$ cat src/rtl/regfile_write_arbiter.sv
// Round-robin arbiter sharing the single regfile write port between ALU (port 0) and load (port 1) writeback.
// Optional REGFILE_WB_FWD_EN adds write-to-read forwarding of the in-flight registered write.
module regfile_write_arbiter #(
  parameter int DATA_WIDTH = 64,
  parameter int ADDR_WIDTH = 5,
  parameter int ZERO_REG   = 31
) (
  input  logic                  clk,
  input  logic                  reset_n,
  input  logic                  stall,
  input  logic                  req0,
  input  logic [ADDR_WIDTH-1:0] reg0,
  input  logic [DATA_WIDTH-1:0] data0,
  output logic                  ack0,
  input  logic                  req1,
  input  logic [ADDR_WIDTH-1:0] reg1,
  input  logic [DATA_WIDTH-1:0] data1,
  output logic                  ack1,
  output logic                  RegWrite,
  output logic [ADDR_WIDTH-1:0] WriteRegister,
  output logic [DATA_WIDTH-1:0] WriteData,
  output logic                  grant_id
`ifdef REGFILE_WB_FWD_EN
  ,
  input  logic [ADDR_WIDTH-1:0] ReadRegister1,
  input  logic [ADDR_WIDTH-1:0] ReadRegister2,
  input  logic [DATA_WIDTH-1:0] rf_ReadData1,
  input  logic [DATA_WIDTH-1:0] rf_ReadData2,
  output logic [DATA_WIDTH-1:0] ReadData1,
  output logic [DATA_WIDTH-1:0] ReadData2
`endif
);

  localparam logic [ADDR_WIDTH-1:0] ZERO_IDX = ADDR_WIDTH'(ZERO_REG);

  logic                  prio_reg;
  logic                  sel;
  logic                  grant;
  logic [ADDR_WIDTH-1:0] sel_idx;
  logic [DATA_WIDTH-1:0] sel_data;
  logic                  sel_live;

  // With both requesting the pointer decides; otherwise whichever port is asking wins.
  always_comb begin
    sel      = (req0 && req1) ? prio_reg : req1;
    grant    = reset_n && !stall && (req0 || req1);
    sel_idx  = sel ? reg1 : reg0;
    sel_data = sel ? data1 : data0;
    sel_live = (sel_idx != ZERO_IDX);
  end

  assign ack0 = grant && !sel;
  assign ack1 = grant && sel;

  always_ff @(posedge clk or negedge reset_n) begin
    if (!reset_n) begin
      prio_reg      <= 1'b0;
      RegWrite      <= 1'b0;
      WriteRegister <= '0;
      WriteData     <= '0;
      grant_id      <= 1'b0;
    end else begin
      RegWrite <= grant && sel_live;
      if (grant) begin
        prio_reg <= ~sel;
        // Zero-register writes are consumed but leave the output fields untouched.
        if (sel_live) begin
          WriteRegister <= sel_idx;
          WriteData     <= sel_data;
          grant_id      <= sel;
        end
      end
    end
  end

`ifdef REGFILE_WB_FWD_EN
  assign ReadData1 = (RegWrite && (WriteRegister == ReadRegister1) && (ReadRegister1 != ZERO_IDX))
                     ? WriteData : rf_ReadData1;
  assign ReadData2 = (RegWrite && (WriteRegister == ReadRegister2) && (ReadRegister2 != ZERO_IDX))
                     ? WriteData : rf_ReadData2;
`endif

endmodule

$ cat config.mk
export PLATFORM = asap7
export DESIGN_NAME = regfile_write_arbiter
export DESIGN_NICKNAME = d
export VERILOG_FILES = /design/src/rtl/regfile_write_arbiter.sv
export SDC_FILE = /design/constraint.sdc
export NUM_CORES = 1
export LEC_CHECK = 0
export BUFFER_PORTS_ARGS = -buffer_cell BUFx2_ASAP7_75t_R
export CORE_MARGIN = 0.75
export CORE_UTILIZATION = 53
export CORNER = BC
export DETAILED_ROUTE_END_ITERATION = 6
export GPL_TIMING_DRIVEN = 0
export PLACE_DENSITY = 0.94
export SYNTH_ARGS = -nofsm -noshare
export SYNTH_HDL_FRONTEND = slang
export SYNTH_SLANG_ARGS = --single-unit
export TNS_END_PERCENT = 30
$ cat constraint.sdc
# times in ps, capacitances in fF
create_clock -name clk -period 230 [get_ports clk]
set_input_delay 46 -clock clk [delete_from_list [all_inputs] [get_ports clk]]
set_output_delay 46 -clock clk [all_outputs]
set_load 3 [all_outputs]
==> metrics, run 1 <==
Comb pwr share=44.0%; Critical R2R Capture=WriteData[30]$_DFFE_PN0P_; drt wl/cell=2.20 um; Reg power frac=a little under two fifths; core area=162 um^2; Inserted Clock Buffers=9; non-filler instance count after layout=between 900 and 1,000; switch share=37.1%; via density per instance=7.50; share of layout cells above drive strength 1=50.7%; maximum VDD drop=4380 uV; vias in the first global route=roughly 7,000; worst reg2reg setup slack=17 ps; critical path arrival=178 ps; Internal Power=about 0.0011 W; Net Sw Power=between 0.0006 and 0.0007 W; CTS Buffer Depth=2; GRT Util Overall=about an eighth; largest net degree at the start of global routing=76; Synth Register Bits=a little over 70; most frequent cells in the layout=BUFx2, INVx1, DFFASRHQNx1, TIEHIx1; first-pass GRT wire length=3440 um; routability congestion estimate=0.589; Critical Path RT=184 ps; Hold Fails Final Rpt=0; Post-synth ARST share=between 90% and 100%; Clock Latency Late Sink=46 ps; Root Buffer=BUFx4; top flop regs=WriteData x64, WriteRegister x5; router iterations before antenna repair=4; Area contributors post-synth=DFFASRHQNx1, AOI221x1, AOI211x1; CTS tree=built; Initial Util=between 50% and 60%; fmax=4470 MHz; actual transition at the worst max-transition pin=about 120 ps; total power=0.00174 W; register area share after synthesis=31.5%; placed cells=slightly below 1,000; Yosys top cell area share=a little under a third; vias=7,383; synth warn=1; Hold Crit Class=in2async; Power per Cell Area=15,800 mW/mm^2; CTS Sinks=72; DR DRC count=0; commonest non-fill, non-tap cell in the layout=BUFx2; row count=47; Buffers on Ports=214; pre-CTS setup slack=-75.8 ps; worst r2r src=prio_reg$_DFFE_PN0P_; largest area contributor in the netlist=DFFASRHQNx1; outcome=finished clean; Period Utilization, post-route=97.2%; Final Critical Period=approximately 220 ps; relative slew slack=61.6%; Pleak=57.1 nW; kind of end point of the critical path=primary output; synthesized cell area=86.7 um^2; RSZ-0062 raised after global routing=false; final setup violation count=0; Reg with most FFs=WriteData; total wire length=2170 um; n_diodes=0; Clk pwr share=18.9%; Setup CP Type=reg2out; Syn Area/Cell=0.147 um^2; Die W=roughly 14 um; Max Fanout on Critical Path=4; Setup WS post-layout=6.50 ps; Synth cell types=33; die extent in y=14.3 um; H-tree depth=3; Reg2Reg Depth=8; 1st-iter DRT viols=171; max FFs per register=64; Mapped Cells=590; clk slew on worst S/H paths=18 ps; startpoint types=register; Setup Skew=3.33 ps; Routed Antenna Nets=0; die area=just over 200 um^2; ys flop type=DFFASRHQNx1; HPWL after DPL=between 1500 and 2000 um; Post-CTS Hold Fix Bufs=0; Top Ports=216; max_cap viols=0; max-slew violations=0; GR Overflow Total=0; Layout area overhead=27.3%; # nets final=1,033
==> power groups by stage <==
stage / combinational (W) / sequential, W / clock, W
floorplan: 0.000528 / 0.000642 / 0
global placement: 0.000743 / 0.000656 / 0
detailed placement: 0.000754 / 0.000658 / 0
CTS: 0.000764 / 0.000645 / 0.000329
global route: 0.000798 / 0.000652 / 0.000343
finish: 0.000764 / 0.000645 / 0.000329
==> synth_stat cells, types with 2 or more instances <==
library cell	number
OA21x2	71
OAI21x1	5
NAND2x1	3
AND3x1	71
INVx1	73
BUFx6f	5
DFFASRHQNx1	72
AOI221x1	66
AOI211x1	67
BUFx12f	10
BUFx2	42
AND2x2	71
BUFx3	9
OR3x1	4
AND4x1	2
OA211x2	2
==> worst max-delay path, cell delays in order, from the launching register on <==
cell and delay [ps]:
DFFASRHQNx1 44, BUFx3 19, AO21x2 24, BUFx6f 15, AND2x2 13, BUFx3 14
==> layout make-up <==
type,instances,area (um^2)
fill,829,51.4
multi-input combinational,377,49.0
sequential,72,27.3
timing repair buffer,219,16.1
buffer,65,7.20
inverter,74,3.25
tie,72,3.15
tap,94,2.74
clock buffer,12,1.56
==> per-layer routing <==
layer	wire [um]	GRT usage (%)	vias up
M1	-	-	2668
M2	744	29.4	3924
M3	1040	25.3	642
M4	266	3.74	149
M5	111	4.72	0
M6	0	0	0
M7	0	0	-
==> timing repair <==
action,CTS,global route
cloned,0,0
pin swaps,1,0
gates resized for setup,9,3
setup buffers,5,0
endpoints found under the setup margin,72,2
==> how the worst max path moves through the flow <==
stage          depth (start not counted)                 start  slack [ps]                   endpoint
5_1_grt                                5  prio_reg$_DFFE_PN0P_         0.2                       ack0
3_5_place_dp                           6               reset_n         -76  WriteData[30]$_DFFE_PN0P_
4_1_cts                                5  prio_reg$_DFFE_PN0P_           5                       ack0
3_3_place_gp                           6               reset_n         -79  WriteData[34]$_DFFE_PN0P_
6_report                               5  prio_reg$_DFFE_PN0P_           7                       ack0
2_1_floorplan                          6                  req1          31                       ack0
==> logic make-up after synthesis <==
group / synth area share (%)
compound gates: 40.1
simple gates: 16.3
buf+inv: 12.1
flops: 31.5
other cells: 0.0504
==> per-stage QoR <==
step | hold slack, ps | cell area (um^2) | TNS, ps | utilization [%]
3_3_place_gp | 47.0 | 108 | -5340 | 66.9
5_1_grt | 1.19 | 110 | 0 | 68.2
6_report | 1.23 | 110 | 0 | 68.2
4_1_cts | 5.30 | 110 | 0 | 68.2
2_1_floorplan | 29.1 | 89.8 | 0 | -
3_5_place_dp | 47.5 | 108 | -5078 | 66.9
Note: power is estimated with default switching activity, not from simulation.
==> run 2, diff against run 1 <==
--- a/config.mk
+++ b/config.mk
@@ -6,12 +6,14 @@
 export NUM_CORES = 1
 export LEC_CHECK = 0
 export BUFFER_PORTS_ARGS = -buffer_cell BUFx2_ASAP7_75t_R
+export CELL_PAD_IN_SITES_DETAIL_PLACEMENT = 2
+export CELL_PAD_IN_SITES_GLOBAL_PLACEMENT = 2
 export CORE_MARGIN = 0.75
-export CORE_UTILIZATION = 53
+export CORE_UTILIZATION = 34
 export CORNER = BC
 export DETAILED_ROUTE_END_ITERATION = 6
 export GPL_TIMING_DRIVEN = 0
-export PLACE_DENSITY = 0.94
+export PLACE_DENSITY_LB_ADDON = 0.1
 export SYNTH_ARGS = -nofsm -noshare
 export SYNTH_HDL_FRONTEND = slang
 export SYNTH_SLANG_ARGS = --single-unit
==> run 2 against run 1 <==
  * The flow now finishes with violations (hold timing)
  * Sequential power hardly changed
  * Wire length is 20% higher
  * Clock power rose by 5%
  * Die area is 49% higher
  * Register-to-register slack lost 6 ps
  * Largest cell class unchanged
  * Worst hold slack got worse by 2.5 ps
  * Via count decreased by 2.9%
==> metrics, run 2 (same netlist as run 1, synthesis figures left out) <==
clk slew on worst S/H paths=around 19 ps; maximum VDD drop=3810 uV; vias=7,172; Root Buffer=BUFx4; die extent in y=between 15 and 20 um; largest net degree at the start of global routing=76; core area=249 um^2; kind of end point of the critical path=primary output; routability congestion estimate=0.535; Routed Antenna Nets=0; Setup Skew=2.43 ps; GR Overflow Total=0; router iterations before antenna repair=3; Top Ports=approximately 220; CTS Sinks=72; Multi-input gate area=49.1 um^2; CTS Buffer Depth=2; Max Fanout on Critical Path=4; most frequent cells in the layout=BUFx2, INVx1, DFFASRHQNx1, TIEHIx1, OA21x2; Finished Cell Area=about 110 um^2; Initial Util=34.8%; final setup violation count=0; vias in the first global route=~7,300; relative slew slack=56.8%; pre-CTS setup slack=-82.1 ps; Setup WS post-layout=6.45 ps; Layout area overhead=28.4%; Sum Neg Setup Slack=0 ps; Buffers on Ports=about 210; actual transition at the worst max-transition pin=138 ps; M4 wire len=164 um; 1st-iter DRT viols=about 120; n_diodes=0; WHS=-1.30 ps; startpoint types=register; Inserted Clock Buffers=9; outcome=finished with violations; max-slew violations=0; DR DRC count=0; Clock Latency Late Sink=~47 ps; share of layout cells above drive strength 1=51.0%; Setup CP Type=reg2out; Final Critical Period=224 ps; total wire length=2590 um; top flop regs=WriteData x64, WriteRegister x5; register area=27.3 um^2; Hold Crit Class=in2async; HPWL after DPL=1980 um; worst r2r src=prio_reg$_DFFE_PN0P_; row count=58; M2 WL=about 1000 um; M3 wire length=1250 um; Hold Fails Final Rpt=2; Period Utilization, post-route=97.2%; Power per Cell Area=15,800 mW/mm^2; # nets final=just over 1,000; # fillers=1,653; first-pass GRT wire length=3940 um; end-of-flow core utilization=44.6%; failing checks=hold timing; max_cap viols=0; die area=approximately 310 um^2; crit path launch=prio_reg$_DFFE_PN0P_; placed cell area=~110 um^2; drt wl/cell=roughly 2.6 um; GRT Util Overall=10.3%; Reg with most FFs=WriteData; Pleak=57.3 nW; critical path arrival=178 ps; CTS tree=built; Critical Path RT=184 ps; max FFs per register=64; fmax=4470 MHz; H-tree depth=3; commonest non-fill, non-tap cell in the layout=BUFx2; via density per instance=7.09; RSZ-0062 raised after global routing=true; Die W=17.5 um
[run 2: path summary, 6_finish.rpt]
path / cells past startpoint / to / slack (ps)
min: 1 / WriteRegister[0]$_DFFE_PN0P_ / -1
min reg2reg: 1 / WriteRegister[3]$_DFFE_PN0P_ / 47
min in group clk: 3 / WriteData[41]$_DFFE_PN0P_ / 16
max in group asynchronous: 2 / WriteData[51]$_DFFE_PN0P_ / 188
max: 5 / ack0 / 6
max reg2reg: 8 / WriteData[29]$_DFFE_PN0P_ / 11
[run 2: layer usage]
metal / vias to the layer above / part of all wire [%] / GRT usage, %
M1: 2674 / - / -
M2: 4007 / 40 / 23.7
M3: 361 / 48 / 20.8
M4: 130 / 6.3 / 2.40
M5: 0 / 4.9 / 3.45
M6: 0 / 0 / 0
M7: - / 0 / 0
[run 2: report_power, final]
group          internal (W)  switching, W
clock              0.000158      0.000186
combinational      0.000363      0.000408
sequential         0.000558     0.0000849
total               0.00108      0.000679
[run 2: critical path: stages, from the launching register on]
cell and delay [ps]:
DFFASRHQNx1 45, BUFx3 19, AO21x2 25, BUFx6f 16, AND2x4 13, BUFx6f 12
[run 2: per-stage QoR]
stage | total power (W) | std cells
2_1_floorplan | 0.00117 | 661
6_report | 0.00176 | 1012
4_1_cts | 0.00177 | 1011
3_5_place_dp | 0.00143 | 991
3_3_place_gp | 0.00141 | 991
5_1_grt | 0.00183 | 1012
[run 2: cell type report]
class / instances / area share, %
timing repair buffer: 220 / 14.6
clock inverter: 4 / 0.288
buffer: 65 / 6.47
tap: 116 / 3.04
tie: 72 / 2.83
sequential: 72 / 24.5
inverter: 74 / 2.92
clock buffer: 12 / 1.26
multi-input combinational: 377 / 44.1
[run 2: timing repair]
action,CTS,global route
hold buffers,0,1
setup buffers,5,0
pin swaps,1,0
gates resized for setup,9,5
hold endpoints to repair,0,2
setup endpoints to repair,72,2
==> run 3, diff against run 2 <==
--- a/config.mk
+++ b/config.mk
@@ -13,7 +13,8 @@
 export CORNER = BC
 export DETAILED_ROUTE_END_ITERATION = 6
 export GPL_TIMING_DRIVEN = 0
-export PLACE_DENSITY_LB_ADDON = 0.1
+export PLACE_DENSITY = 0.85
+export SETUP_SLACK_MARGIN = 10.0
 export SYNTH_ARGS = -nofsm -noshare
 export SYNTH_HDL_FRONTEND = slang
 export SYNTH_SLANG_ARGS = --single-unit
==> run 3 against run 2 <==
  * The run now ends clean
  * Via count increased by 0.42%
  * Sequential power about the same
  * Maximum frequency increased by 0.61%
  * Wire length increased by 1.0%
  * Worst hold slack improved by 3.7 ps
  * First-iteration DRC count decreased by 1.7%
  * Final cell count increased by 0.79%
  * Critical path depth increased by 1
  * Clock skew increased by 0.088 ps
  * Global-route usage increased by 0.15 points
  * Register-to-register slack improved by 2 ps
  * Critical endpoint is now ack1
  * Largest power group unchanged
==> metrics, run 3 (same netlist as run 1, synthesis figures left out) <==
Power per Cell Area=16,000 mW/mm^2; die extent in y=17.5 um; vias in the first global route=7,223; outcome=finished clean; CTS Sinks=72; kind of end point of the critical path=primary output; Critical Path RT=around 180 ps; Hold Fails Final Rpt=0; worst reg2reg setup slack=13 ps; Internal Power=0.00113 W; final setup violation count=0; fmax=4500 MHz; DR DRC count=0; end-of-flow core utilization=45.1%; HPWL after DPL=1960 um; Routed Antenna Nets=0; die area=305 um^2; row count=58; max FFs per register=64; crit path launch=prio_reg$_DFFE_PN0P_; clk slew on worst S/H paths=roughly 18 ps; relative slew slack=57.0%; GR Overflow Total=0; total wire length=2620 um; Period Utilization, post-route=96.6%; Root Buffer=BUFx4; via density per instance=7.06; largest net degree at the start of global routing=76; worst r2r src=prio_reg$_DFFE_PN0P_; Max Fanout on Critical Path=2; Net Sw Power=0.000671 W; Final Critical Period=222 ps; M3 wire length=1250 um; first-pass GRT wire length=between 3000 and 4000 um; Die W=17.5 um; routability congestion estimate=0.533; Pleak=58.5 nW; M2 WL=1060 um; critical path arrival=approximately 180 ps; M4 wire len=about 190 um; n_diodes=0; Top Ports=216; Initial Util=a little over a third; startpoint types=register; CTS tree=built; most frequent cells in the layout=BUFx2, INVx1, DFFASRHQNx1, TIEHIx1; router iterations before antenna repair=2; Reg with most FFs=WriteData; share of layout cells above drive strength 1=51.4%; Comb pwr share=43.3%; GRT Util Overall=approximately a tenth; CTS Buffer Depth=2; Setup Skew=2.52 ps; switch share=37.3%; 1st-iter DRT viols=117; max_cap viols=0; actual transition at the worst max-transition pin=138 ps; Clock Latency Late Sink=47 ps; Inserted Clock Buffers=9; non-filler instance count after layout=1,020; Worst Setup EP=ack1; commonest non-fill, non-tap cell in the layout=BUFx2; top flop regs=WriteData x64, WriteRegister x5; core area=about 250 um^2; Layout area overhead=29.6%; max-slew violations=0; Hold Crit Class=in2async; vias=7,202; Reg power frac=35.8%; # nets final=1,042; Reg2Reg Depth=8; Setup CP Type=reg2out; drt wl/cell=2.57 um; maximum VDD drop=4410 uV; Buffers on Ports=214; Clk pwr share=20.9%; placed cells=991; H-tree depth=3; RSZ-0062 raised after global routing=true; Critical R2R Capture=WriteData[31]$_DFFE_PN0P_
-- run 3: how the worst min path moves through the flow --
stage,from,to,cells after the start
after floorplan,reset_n,RegWrite$_DFF_PN0_,0
after global placement,WriteRegister[3]$_DFFE_PN0P_,WriteRegister[3]$_DFFE_PN0P_,1
after detailed placement,WriteRegister[3]$_DFFE_PN0P_,WriteRegister[3]$_DFFE_PN0P_,1
after CTS,reset_n,WriteData[50]$_DFFE_PN0P_,1
after global routing,reset_n,WriteRegister[3]$_DFFE_PN0P_,1
final,reset_n,WriteRegister[1]$_DFFE_PN0P_,1
-- run 3: per-stage QoR --
stage / TNS (ps) / hold WS, ps / total power [W] / setup WS [ps] / cell area (um^2)
6_report: 0 / 2.37 / 0.00180 / 7.81 / 112
2_1_floorplan: 0 / 29.1 / 0.00117 / 31.2 / 89.8
4_1_cts: 0 / 2.80 / 0.00181 / 8.18 / 112
5_1_grt: 0 / 1.14 / 0.00187 / 1.05 / 112
3_5_place_dp: -5661 / 47.9 / 0.00142 / -84.1 / 109
3_3_place_gp: -5401 / 45.8 / 0.00141 / -80.2 / 109
-- run 3: what timing repair did --
action,CTS,global route
pin swaps,1,4
setup buffers,9,3
resized for setup,18,3
setup endpoints to repair,73,41
hold endpoints to repair,0,3
hold buffers,0,1
-- run 3: critical path, stage by stage, from the launching register on --
cell and delay (ps):
DFFASRHQNx1 45, BUFx3 18, NAND2x2 9, BUFx6f 14
AND2x4 14, AND2x4 14, BUFx6f 12
-- run 3: power by group through the flow --
stage                     Clock [W]  Combinational [W]  Sequential, W
after global routing       0.000396           0.000818       0.000654
after detailed placement          0           0.000765       0.000660
after global placement            0           0.000756       0.000658
after floorplan                   0           0.000528       0.000642
final                      0.000376           0.000779       0.000645
after CTS                  0.000381           0.000783       0.000645
-- run 3: per-layer routing --
metal	track usage (%)	up-vias	share of wire, %
M1	-	2690	-
M2	24.3	3994	40
M3	20.9	383	48
M4	3.04	133	7.3
M5	2.91	2	4.6
M6	0	0	0
M7	0	-	0
-- run 3: area by class of cell --
type / instances / area [um^2]
multi-input combinational: 377 / 49.1
buffer: 66 / 7.42
timing repair buffer: 227 / 16.9
tie: 72 / 3.15
sequential: 72 / 27.3
tap: 116 / 3.38
clock inverter: 1 / 0.0729
fill: 1640 / 137
clock buffer: 15 / 1.84
inverter: 74 / 3.25
